--- src/rtl/pipe_hazard_ctrl_pkg.sv ---
// Shared pipeline definitions for the hazard/stall controller.
//   md_state_e : multiply/divide interlock state (RUN, MD_BUSY)
//   REG_ZERO   : architectural $0, never a real dependency
//   NOP_INSTR  : encoding loaded into IF/ID when ifid_flush is asserted
package pipe_hazard_ctrl_pkg;

  typedef enum logic [0:0] {
    RUN     = 1'b0,
    MD_BUSY = 1'b1
  } md_state_e;

  localparam logic [4:0]  REG_ZERO  = 5'd0;
  localparam logic [31:0] NOP_INSTR = 32'h0000_0000;

endpackage

--- src/rtl/pipe_hazard_ctrl_sat_counter.sv ---
// Saturating up-counter used for pipeline performance statistics.
// Ports:
//   clk   : clock
//   rst   : asynchronous active-high reset, clears the count
//   inc   : increment request for this cycle
//   count : current value, sticks at all-ones
module sat_counter #(
  parameter int W = 16
) (
  input  logic         clk,
  input  logic         rst,
  input  logic         inc,
  output logic [W-1:0] count
);

  logic [W-1:0] count_q;
  logic [W-1:0] count_d;

  always_comb begin
    count_d = count_q;
    if (inc && (count_q != {W{1'b1}})) begin
      count_d = count_q + 1'b1;
    end
  end

  always_ff @(posedge clk or posedge rst) begin
    if (rst) begin
      count_q <= '0;
    end else begin
      count_q <= count_d;
    end
  end

  assign count = count_q;

endmodule

--- src/rtl/pipe_hazard_ctrl.sv ---
// Hazard and stall controller for the 5-stage pipeline.
// Resolves, in fixed priority, data-memory wait, taken branch/jump,
// multiply/divide busy interlock and load-use, and counts stall and
// flush cycles.
// Ports:
//   clk, rst              : clock, asynchronous active-high reset
//   id_rs/id_rt           : source register fields of the ID instruction
//   id_use_rs/id_use_rt   : ID instruction actually reads rs/rt
//   id_is_md              : ID instruction is mult/multu/div/divu
//   id_reads_hilo         : ID instruction is mfhi/mflo
//   ex_mem_read, ex_rd    : EX instruction is a load, and its destination
//   br_taken              : branch/jump resolved taken in EX
//   dmem_busy             : data memory access still outstanding
//   pc_we, ifid_we        : front-end write enables
//   ifid_flush            : load IF/ID with NOP_INSTR
//   idex_flush            : bubble into ID/EX
//   pipe_hold             : freeze ID/EX, EX/MEM, MEM/WB
//   md_start, md_busy     : MD unit issue pulse and busy state
//   stall_cycles          : saturating count of cycles with pc_we=0
//   flush_count           : saturating count of cycles with ifid_flush=1
module pipe_hazard_ctrl
  import pipe_hazard_ctrl_pkg::*;
#(
  parameter int MD_LAT = 4,   // legal range 2..15
  parameter int CNT_W  = 16
) (
  input  logic             clk,
  input  logic             rst,
  input  logic [4:0]       id_rs,
  input  logic [4:0]       id_rt,
  input  logic             id_use_rs,
  input  logic             id_use_rt,
  input  logic             id_is_md,
  input  logic             id_reads_hilo,
  input  logic             ex_mem_read,
  input  logic [4:0]       ex_rd,
  input  logic             br_taken,
  input  logic             dmem_busy,
  output logic             pc_we,
  output logic             ifid_we,
  output logic             ifid_flush,
  output logic             idex_flush,
  output logic             pipe_hold,
  output logic             md_start,
  output logic             md_busy,
  output logic [CNT_W-1:0] stall_cycles,
  output logic [CNT_W-1:0] flush_count
);

  localparam logic [3:0] MD_CNT_INIT = 4'(MD_LAT - 1);

  md_state_e  st_q, st_d;
  logic [3:0] md_cnt_q, md_cnt_d;

  logic load_use;
  logic md_hz;

  assign load_use = ex_mem_read && (ex_rd != REG_ZERO) &&
                    ((id_use_rs && (id_rs == ex_rd)) ||
                     (id_use_rt && (id_rt == ex_rd)));

  assign md_hz = (st_q == MD_BUSY) && (id_is_md || id_reads_hilo);

  // Control outputs. Everything is forced low while reset is asserted so
  // nothing, in particular md_start, leaks out in the reset cycle.
  always_comb begin
    pc_we      = 1'b0;
    ifid_we    = 1'b0;
    ifid_flush = 1'b0;
    idex_flush = 1'b0;
    pipe_hold  = 1'b0;
    md_start   = 1'b0;
    if (!rst) begin
      if (dmem_busy) begin
        // Whole pipe frozen; a taken branch stays in EX and is acted on
        // once the memory access completes.
        pipe_hold = 1'b1;
      end else if (br_taken) begin
        pc_we      = 1'b1;
        ifid_we    = 1'b1;
        ifid_flush = 1'b1;
        idex_flush = 1'b1;
      end else if (md_hz || load_use) begin
        idex_flush = 1'b1;
      end else begin
        pc_we    = 1'b1;
        ifid_we  = 1'b1;
        md_start = id_is_md && (st_q == RUN);
      end
    end
  end

  assign md_busy = (st_q == MD_BUSY);

  // MD interlock: the unit runs independently of the pipeline, so the
  // countdown continues through data-memory waits.
  always_comb begin
    st_d     = st_q;
    md_cnt_d = md_cnt_q;
    case (st_q)
      RUN: begin
        if (md_start) begin
          st_d     = MD_BUSY;
          md_cnt_d = MD_CNT_INIT;
        end
      end
      MD_BUSY: begin
        if (md_cnt_q == 4'd0) begin
          st_d = RUN;
        end else begin
          md_cnt_d = md_cnt_q - 4'd1;
        end
      end
      default: begin
        st_d     = RUN;
        md_cnt_d = 4'd0;
      end
    endcase
  end

  always_ff @(posedge clk or posedge rst) begin
    if (rst) begin
      st_q     <= RUN;
      md_cnt_q <= 4'd0;
    end else begin
      st_q     <= st_d;
      md_cnt_q <= md_cnt_d;
    end
  end

  sat_counter #(.W(CNT_W)) u_stall_cnt (
    .clk   (clk),
    .rst   (rst),
    .inc   (!pc_we),
    .count (stall_cycles)
  );

  sat_counter #(.W(CNT_W)) u_flush_cnt (
    .clk   (clk),
    .rst   (rst),
    .inc   (ifid_flush),
    .count (flush_count)
  );

endmodule
--- config.mk ---
export PLATFORM = asap7
export DESIGN_NAME = pipe_hazard_ctrl
export DESIGN_NICKNAME = d
export VERILOG_FILES = /design/src/rtl/pipe_hazard_ctrl_pkg.sv /design/src/rtl/pipe_hazard_ctrl_sat_counter.sv /design/src/rtl/pipe_hazard_ctrl.sv
export SDC_FILE = /design/constraint.sdc
export NUM_CORES = 1
export LEC_CHECK = 0
export BUFFER_PORTS_ARGS = -buffer_cell BUFx2_ASAP7_75t_R
export CAP_MARGIN = 0
export CORE_ASPECT_RATIO = 1.4
export CORE_UTILIZATION = 58
export CORNER = TC
export CTS_BUF_LIST = BUFx8_ASAP7_75t_R BUFx16f_ASAP7_75t_R
export DETAILED_ROUTE_END_ITERATION = 10
export GPL_TIMING_DRIVEN = 1
export PLACE_DENSITY = 0.87
export SLEW_MARGIN = 20
export SYNTH_ARGS = -nofsm -noshare
export SYNTH_HDL_FRONTEND = slang
export SYNTH_SLANG_ARGS = --single-unit
--- constraint.sdc ---
# times in ps, capacitances in fF
create_clock -name clk -period 750 [get_ports clk]
set_input_delay 75 -clock clk [delete_from_list [all_inputs] [get_ports clk]]
set_output_delay 75 -clock clk [all_outputs]
set_load 1 [all_outputs]
==> results.py, run 1 <==
metrics = {
    "clocking": {
        "numCtsBuffers": 5,
        "htreeDepth": 2,
        "hold_buffers": 0,
        "root_buffer": "BUFx8",
        "clockBufferDepth": 2,
        "cts_resized": 0,
        "clk_pin_slew_worst_paths_ps": 15,
        "cts_setup_buffers": 0,
        "cts_tree": "built",
        "clk_latency_ps": 47,
        "cts.sinks": 37,
    },
    "grt": {
        "grt_pass1_wl_um": 937,
        "grt_util_m4_pct": 2.64,
        "grt_pass1_vias": 2088,
        "grt.busiest_layer": "M3",
        "use_m3_pct": 18.6,
        "grt.m2_usage_pct": 16.9,
        "grt.overflow.total": 0,
        "grt_start_max_net_pins": 38,
        "gr-usage-all-layers_pct": 8.48,
    },
    "routing": {
        "avgViaCountPerCell": 5.81,
        "num_vias": 2105,
        "routedWlPerCell_um": 1.52,
        "wl_um": 552,
        "post-route-drc-count": 0,
        "ant_nets": 0,
        "first_pass_iters": 2,
        "drt_iter0_markers": 33,
    },
    "critical_path": {
        "critPathMaxFanout": 15,
        "cp.arrival_ps": 451,
        "cp-start-kind": "flop",
        "worst_r2r_startpoint": "u_stall_cnt.count[1]",
        "startpoint": "u_stall_cnt.count[1]",
        "worstPathRequired_ps": 791,
        "critPathCaptureType": "flop",
        "setup.worst_path.class": "flop to flop",
    },
    "synth": {
        "ys_ff_latch": 37,
        "synth-compound-area-share_pct": 9.94,
        "synth_area_leader_cell": "DFFASRHQNx1",
        "ys_seq_area_share_pct": 46.4,
        "async_reset_ff_share_pct": 100,
        "synth_area_leaders": "DFFASRHQNx1, XNOR2x2, INVx1",
        "synth_cells": 197,
        "yosys_warnings": 1,
        "synth.top_cell.area_share_pct": 46.4,
        "synth_ff_type": "DFFASRHQNx1",
        "avgSynthCellArea_um2": 0.153,
        "synthXorXnorAreaFrac_pct": 16.7,
        "yosysMostFrequentCell": "INVx1",
        "yosys.area_share.simple_pct": 19.3,
        "synth_comb_area_leader": "simple AND/OR/NAND/NOR gates",
        "synth-adder-area-share_pct": 0,
        "syn_area_um2": 30.2,
        "synth.distinct_cells": 31,
        "netlist_top_cells_count": "INVx1, DFFASRHQNx1, XNOR2x2",
    },
    "timing": {
        "hold_viol": 0,
        "post-route-min-period_ps": 410,
        "whs_ps": 59.1,
        "grt_setup_unrepaired": "no",
        "slew_headroom_pct": 62.1,
        "finalMaxSlewViolations": 0,
        "finalSetupViolCount": 0,
        "tightestPinTransition_ps": 121,
        "worst_slack_ps": 340,
        "fmax_mhz": 2440,
        "fin_skew_ps": 2.48,
        "fin_crit_sh_pct": 54.7,
        "finalSetupTns_ps": 0,
    },
    "die": {
        "coreArea_um2": 50.6,
        "fp-row-count": 31,
        "dieHeight_um": 10.5,
        "start_util_pct": 59.7,
        "die_w_um": 8.10,
        "pin_count": 63,
        "dieArea_um2": 85.4,
    },
    "run": {
        "cap_violations": 0,
    },
    "layout": {
        "drive_above_1_share_pct": 44.3,
        "n_antenna_cell": 0,
        "layout.cells.non_filler": 362,
        "finalNetCount": 324,
        "syn_to_final_growth_pct": 28.7,
        "num-fill-cells": 270,
    },
    "power_and_ir_drop": {
        "clock_power_share_pct": 22.4,
        "combPwrFrac_pct": 36.0,
        "intPower_uw": 138,
        "p_per_area_nw_per_um2": 5300,
        "power_leakage_uw": 0.0292,
        "seqPwrFrac_pct": 41.6,
        "switching_share_pct": 33.0,
        "ir_drop_uv": 1230,
        "switchingPower_uw": 68.1,
    },
    "place": {
        "place.gp.congestion": 0.553,
        "place_inst": 355,
        "hpwl_um": 451,
        "port_buffers": 62,
        "dp_slack_ps": 342,
    },
    "worst_hold_path": {
        "hp-class": "flop to flop",
        "hold_start": "md_cnt_q[3]",
    },
    "status": {
        "status": "finished, final reports clean",
    },
}
## worst max-delay path, stage by stage (launching register included)
cell         delay [ps]
DFFASRHQNx1          79
OR5x2                68
OR5x2                71
OR5x1                62
NAND3x1              23
AND2x4               31
OR5x2                31
XNOR2x2              35
## layout make-up
type | count | area, um2 | area share [%]
clock inverters | 1 | 0.0437 | 0.112
clock buffers | 6 | 1.05 | 2.70
inverters | 42 | 1.84 | 4.72
multi-input cells | 114 | 13.9 | 35.8
repair buffers | 63 | 4.61 | 11.8
tie cells | 37 | 1.62 | 4.16
well taps | 62 | 1.81 | 4.65
flip-flops and latches | 37 | 14.0 | 36.1
## sequential cells by signal, indices dropped and copies added, names as in the netlist
| signal | flops |
|---|---|
| md_cnt_q | 4 |
| md_busy | 1 |
| u_stall_cnt.count | 16 |
| u_flush_cnt.count | 16 |
## cells by family (layout without fill, tap and decap cells)
kind of cell | after synthesis | count (layout)
AND/OR/NAND/NOR | 56 | 56
buffers and inverters | 45 | 112
flip-flops | 37 | 37
XOR/XNOR | 31 | 31
AO/OA/AOI/OAI | 27 | 27
other | 1 | 37
## through the flow
stage	utilization, %	total power, uW	area [um2]
5_1_grt	76.8	213	38.9
3_3_place_gp	74.7	160	37.8
2_1_floorplan	-	141	31.8
3_5_place_dp	74.7	161	37.8
6_report	76.8	206	38.9
4_1_cts	76.8	207	38.9
## power groups by stage
stage	Combinational (uW)	Clock, uW	Sequential (uW)
final	74.3	46.1	85.9
after global routing	78.1	48.0	87.1
after CTS	74.9	46.5	85.6
after detailed placement	74.4	0	86.6
after global placement	73.6	0	85.9
after floorplan	56.5	0	84.0
## path summary, 6_finish.rpt
path,to,slack (ps),depth (start not counted)
min reg2reg,md_cnt_q[3],59,1
min,md_cnt_q[3],59,1
max,u_stall_cnt.count[8],340,7
max reg2reg,u_stall_cnt.count[8],340,7
min in group asynchronous,u_flush_cnt.count[12],67,3
max in group asynchronous,md_cnt_q[0],644,3
## per-layer routing
| layer | vias up | part of all wire (%) | routed length, um |
|---|---|---|---|
| M1 | 799 | - | - |
| M2 | 1135 | 33 | 180 |
| M3 | 145 | 52 | 287 |
| M4 | 26 | 11 | 60 |
| M5 | 0 | 4.2 | 23 |
| M6 | 0 | 0 | 0 |
| M7 | - | 0 | 0 |
## cell usage in the layout (no fill, tap or decap)
cell type     n
AND5x1        1
OR5x2         5
OR3x1         8
DFFASRHQNx1  37
OAI21x1       8
OR3x2         3
AND2x2       10
OR2x4         1
XNOR2x1       6
AO32x1        1
NOR2x1        1
BUFx2        62
OR4x2         5
INVx1        43
TIEHIx1      37
AO21x1        5
AOI21x1       5
AND2x4        3
NAND2x1       1
AOI211x1      1
AND4x2        2
BUFx8         6
BUFx3         1
OR4x1         7
AND4x1        1
OA21x2        6
OR5x1         2
OR2x2         4
XNOR2x2      25
NAND3x1       1
AOI22x1       1
AND3x1        1
Power figures use the tool's default switching activity.
==> run 2, diff against run 1 <==
Settings changed: CORE_UTILIZATION 58 to 48, PLACE_DENSITY 0.87 to 0.77.
Clock period 750 ps to 360 ps, I/O delays scaled along.
==> run 2 against run 1 <==
The flow now finishes with violations (setup timing). Clock power increased by 110%. Sequential cell count is the same. Cell count up 6.6%. Clock-buffer cell count unchanged. Clock skew rose by 0.49 ps. Sequential power is 93% higher. Critical path type unchanged. Largest cell class is now multi-input combinational cells.
==> results.py, run 2 (same netlist as run 1, synthesis figures left out) <==
metrics = {
    "critical_path": {
        "critPathMaxFanout": 8,
        "reg2reg_depth": 7,
        "r2r_end": "u_stall_cnt.count[8]",
        "worst_r2r_startpoint": "u_stall_cnt.count[4]",
        "cp-start-kind": "flop",
        "critPathCaptureType": "flop",
        "worstPathRequired_ps": 403,
        "ff2ff_setup_slack_ps": -2,
        "setup.worst_path.class": "flop to flop",
        "cp.arrival_ps": 405,
    },
    "layout": {
        "finalNetCount": 342,
        "num-fill-cells": 321,
        "design_area_um2": 40.7,
        "layout.cells.non_filler": 386,
        "syn_to_final_growth_pct": 34.7,
        "drive_above_1_share_pct": 47.5,
        "final_common_cell": "BUFx2",
        "n_antenna_cell": 0,
        "final_cell_mix": "BUFx2, INVx1, DFFASRHQNx1, TIEHIx1, XNOR2x2",
    },
    "clocking": {
        "cts_tree": "built",
        "cts.sinks": 37,
        "clockBufferDepth": 2,
        "clk_latency_ps": 48,
        "clk_pin_slew_worst_paths_ps": 16,
        "numCtsBuffers": 5,
        "htreeDepth": 2,
        "root_buffer": "BUFx8",
    },
    "power_and_ir_drop": {
        "power_uw": 455,
        "ir_drop_uv": 2610,
        "power_leakage_uw": 0.0317,
        "p_per_area_nw_per_um2": 11200,
    },
    "timing": {
        "fmax_mhz": 2760,
        "grt_setup_unrepaired": "yes",
        "fin_skew_ps": 2.97,
        "finalSetupTns_ps": -2.85,
        "worst_slack_ps": -1.76,
        "slew_headroom_pct": 60.1,
        "tightestPinTransition_ps": 128,
        "finalMaxSlewViolations": 0,
        "finalSetupViolCount": 2,
        "post-route-min-period_ps": 362,
        "fin_crit_sh_pct": 100,
        "hold_viol": 0,
    },
    "routing": {
        "avgViaCountPerCell": 5.66,
        "wl_m3_um": 285,
        "drt_iter0_markers": 60,
        "first_pass_iters": 3,
        "m4_length_um": 50,
        "post-route-drc-count": 0,
        "wl_um": 574,
        "routedWlPerCell_um": 1.49,
        "num_vias": 2186,
        "ant_nets": 0,
        "wl_m2_um": 207,
    },
    "die": {
        "fp-row-count": 34,
        "dieArea_um2": 99.1,
        "coreArea_um2": 61.0,
        "dieHeight_um": 11.4,
        "start_util_pct": 49.6,
        "die_w_um": 8.71,
        "pin_count": 63,
    },
    "place": {
        "dp_slack_ps": -3.80,
        "hpwl_um": 452,
        "place_area_um2": 39.2,
        "place_inst": 375,
        "port_buffers": 62,
        "place.gp.congestion": 0.586,
    },
    "grt": {
        "grt.overflow.total": 0,
        "grt_start_max_net_pins": 38,
        "grt_pass1_wl_um": 929,
        "grt_pass1_vias": 2116,
        "gr-usage-all-layers_pct": 7.31,
    },
    "run": {
        "cap_violations": 0,
    },
    "status": {
        "status": "complete, but fails checks",
        "violations": "setup timing",
    },
    "worst_hold_path": {
        "hp-class": "input port to asynchronous set/reset pin",
    },
}
-- run 2: how the worst max path moves through the flow --
stage | start | end | slack (ps) | cells past startpoint
floorplan | u_stall_cnt.count[1] | u_stall_cnt.count[10] | -38 | 8
global placement | u_stall_cnt.count[4] | u_stall_cnt.count[10] | 2 | 7
detailed placement | u_stall_cnt.count[4] | u_stall_cnt.count[6] | -4 | 7
CTS | u_stall_cnt.count[4] | u_stall_cnt.count[12] | -3 | 7
global route | u_stall_cnt.count[4] | u_stall_cnt.count[8] | -8 | 7
finish | u_stall_cnt.count[4] | u_stall_cnt.count[8] | -2 | 7
-- run 2: power breakdown --
| part | leakage (uW) | internal, uW | switching (uW) |
|---|---|---|---|
| registers | 0.00625 | 143 | 22.7 |
| logic | 0.0240 | 107 | 85.1 |
| clock network | 0.00146 | 57.0 | 39.1 |
-- run 2: final cells by class --
class	instances	area (um2)	area share [%]
clock buffers	6	1.05	2.58
clock inverters	1	0.0437	0.107
inverters	42	1.84	4.51
multi-input cells	115	14.1	34.5
flip-flops and latches	37	14.0	34.5
well taps	68	1.98	4.87
tie cells	37	1.62	3.98
repair buffers	80	6.09	15.0
-- run 2: per-stage QoR --
step	hold slack, ps	util (%)
finish	26.5	66.8
global route	37.8	66.8
CTS	34.4	66.2
detailed placement	59.8	64.3
global placement	59.1	64.3
floorplan	56.3	-
-- run 2: critical path: stages (launching register included) --
cell	delay, ps
DFFASRHQNx1	61
OR5x2	60
OR5x2	58
OR5x1	58
NAND3x1	29
AND2x4	29
OR5x2	26
XNOR2x2	34
-- run 2: metal layers --
metal	GRT usage [%]	share of wire, %	vias to the layer above
M7	0	0	-
M6	0	0	0
M5	3.36	5.4	0
M4	2.19	8.7	29
M3	15.5	50	132
M2	14.6	36	1189
M1	-	-	836
-- run 2: what timing repair did --
action                     in CTS  in global routing
pin swaps                       2                  4
setup endpoints to repair       7                 14
setup buffers                   1                  2
gates resized for setup         0                  1
hold buffers                    0                  0
gates cloned                    0                  1
==> run 3, diff against run 2 <==
Settings changed: CORE_MARGIN from default to 3, CTS_CLUSTER_DIAMETER from default to 20.
==> run 3 against run 2 <==
Cell count fell by 1.0%. Critical path depth is the same. Final area decreased by 0.47%. Core utilization grew 1.7 points. Combinational power hardly changed. Sequential cell count unchanged. Power up 2.5%. Non-clock buffer count fell by 2. Worst hold slack improved by 5.1 ps. First-iteration DRC count fell by 22%. Fmax increased by 0.89%. Highest routed layer unchanged. The run now ends clean. Register-to-register slack improved by 3 ps.
==> results.py, run 3 (same netlist as run 1, synthesis figures left out) <==
metrics = {
    "status": {
        "status": "finished, final reports clean",
    },
    "routing": {
        "ant_nets": 0,
        "avgViaCountPerCell": 5.66,
        "first_pass_iters": 2,
        "routedWlPerCell_um": 1.80,
        "wl_um": 686,
        "num_vias": 2161,
        "drt_iter0_markers": 47,
        "post-route-drc-count": 0,
    },
    "power_and_ir_drop": {
        "switchingPower_uw": 149,
        "ir_drop_uv": 3560,
        "combPwrFrac_pct": 40.9,
        "p_per_area_nw_per_um2": 11500,
        "switching_share_pct": 32.1,
        "clock_power_share_pct": 22.9,
        "power_leakage_uw": 0.0315,
        "seqPwrFrac_pct": 36.1,
        "intPower_uw": 316,
    },
    "critical_path": {
        "critPathMaxFanout": 13,
        "cp-start-kind": "flop",
        "ff2ff_setup_slack_ps": 1,
        "setup.worst_path.class": "flop to flop",
        "cp.arrival_ps": 400,
        "worst_r2r_startpoint": "u_stall_cnt.count[4]",
        "r2r_end": "u_stall_cnt.count[8]",
        "critPathCaptureType": "flop",
        "reg2reg_depth": 7,
        "worstPathRequired_ps": 401,
    },
    "timing": {
        "whs_ps": 31.6,
        "grt_setup_unrepaired": "yes",
        "fin_skew_ps": 2.23,
        "post-route-min-period_ps": 359,
        "slew_headroom_pct": 65.5,
        "tightestPinTransition_ps": 110,
        "finalSetupTns_ps": 0,
        "finalMaxSlewViolations": 0,
        "fmax_mhz": 2790,
        "fin_crit_sh_pct": 99.6,
        "hold_viol": 0,
        "finalSetupViolCount": 0,
    },
    "layout": {
        "syn_to_final_growth_pct": 34.1,
        "finalNetCount": 339,
        "layout.cells.non_filler": 382,
        "drive_above_1_share_pct": 47.5,
        "n_antenna_cell": 0,
        "final_common_cell": "BUFx2",
        "fin_util_pct": 68.5,
        "num-fill-cells": 336,
        "final_cell_mix": "BUFx2, INVx1, DFFASRHQNx1, TIEHIx1, XNOR2x2",
    },
    "place": {
        "place.gp.congestion": 0.524,
        "place_inst": 371,
        "hpwl_um": 574,
        "port_buffers": 62,
    },
    "die": {
        "die_w_um": 12.7,
        "fp-row-count": 33,
        "pin_count": 63,
        "coreArea_um2": 59.2,
        "dieArea_um2": 196,
        "start_util_pct": 51.1,
        "dieHeight_um": 15.4,
    },
    "grt": {
        "gr-usage-all-layers_pct": 4.26,
        "grt_start_max_net_pins": 38,
        "grt.overflow.total": 0,
        "grt_pass1_wl_mm": 1.08,
        "grt_pass1_vias": 2144,
    },
    "clocking": {
        "numCtsBuffers": 5,
        "clk_latency_ps": 47,
        "hold_buffers": 0,
        "cts_resized": 0,
        "cts_tree": "built",
        "clk_pin_slew_worst_paths_ps": 15,
        "cts.sinks": 37,
        "htreeDepth": 2,
        "root_buffer": "BUFx8",
        "clockBufferDepth": 2,
    },
    "run": {
        "cap_violations": 0,
    },
    "worst_hold_path": {
        "hp-class": "input port to asynchronous set/reset pin",
    },
}
[run 3: final cells by class]
cell class                      count  area (um2)  area share [%]
Clock inverter                      1      0.0583           0.144
Clock buffer                        7        1.22            3.02
Inverter                           42        1.84            4.53
Multi-Input combinational cell    114        13.9            34.3
Tap cell                           66        1.92            4.75
Tie cell                           37        1.62            3.99
Sequential cell                    37        14.0            34.6
Timing Repair Buffer               78        5.92            14.6
[run 3: timing repair]
item	CTS	global route
setup buffers	0	3
pin swaps	1	2
cloned	0	0
setup endpoints to repair	2	15
[run 3: critical path, stage by stage (launching register included)]
cell,delay (ps)
DFFASRHQNx1,61
OR5x2,59
OR5x2,58
OR5x1,59
NAND3x1,22
AND2x4,30
OR5x2,29
XNOR2x2,34
[run 3: layer usage]
metal	wire, um	vias up	global-route usage (%)
M1	-	832	-
M2	253	1189	8.59
M3	309	114	8.25
M4	87	26	2.55
M5	34	0	1.46
M6	0	0	0
M7	0	-	0
[run 3: through the flow]
stage	setup WS, ps	total power, uW	area [um2]
CTS	0.236	465	40.3
detailed placement	-1.48	358	39.0
global route	-5.85	485	40.5
floorplan	-38.4	293	31.8
finish	1.43	466	40.5
global placement	4.87	355	39.0
[run 3: power by group through the flow]
stage | registers [uW] | clock network, uW | logic (uW)
after global placement | 170 | 0 | 185
after detailed placement | 171 | 0 | 187
after floorplan | 175 | 0 | 118
after CTS | 169 | 108 | 188
after global routing | 171 | 111 | 203
final | 168 | 107 | 191
[run 3: worst max path at each step]
| stage | from | to | slack (ps) | depth (start not counted) |
|---|---|---|---|---|
| floorplan | u_stall_cnt.count[1] | u_stall_cnt.count[10] | -38 | 8 |
| global placement | u_stall_cnt.count[4] | u_stall_cnt.count[10] | 5 | 7 |
| detailed placement | u_stall_cnt.count[4] | u_stall_cnt.count[13] | -1 | 7 |
| CTS | u_stall_cnt.count[4] | u_stall_cnt.count[8] | 0.2 | 7 |
| global route | u_stall_cnt.count[3] | u_stall_cnt.count[8] | -6 | 7 |
| finish | u_stall_cnt.count[4] | u_stall_cnt.count[8] | 1 | 7 |
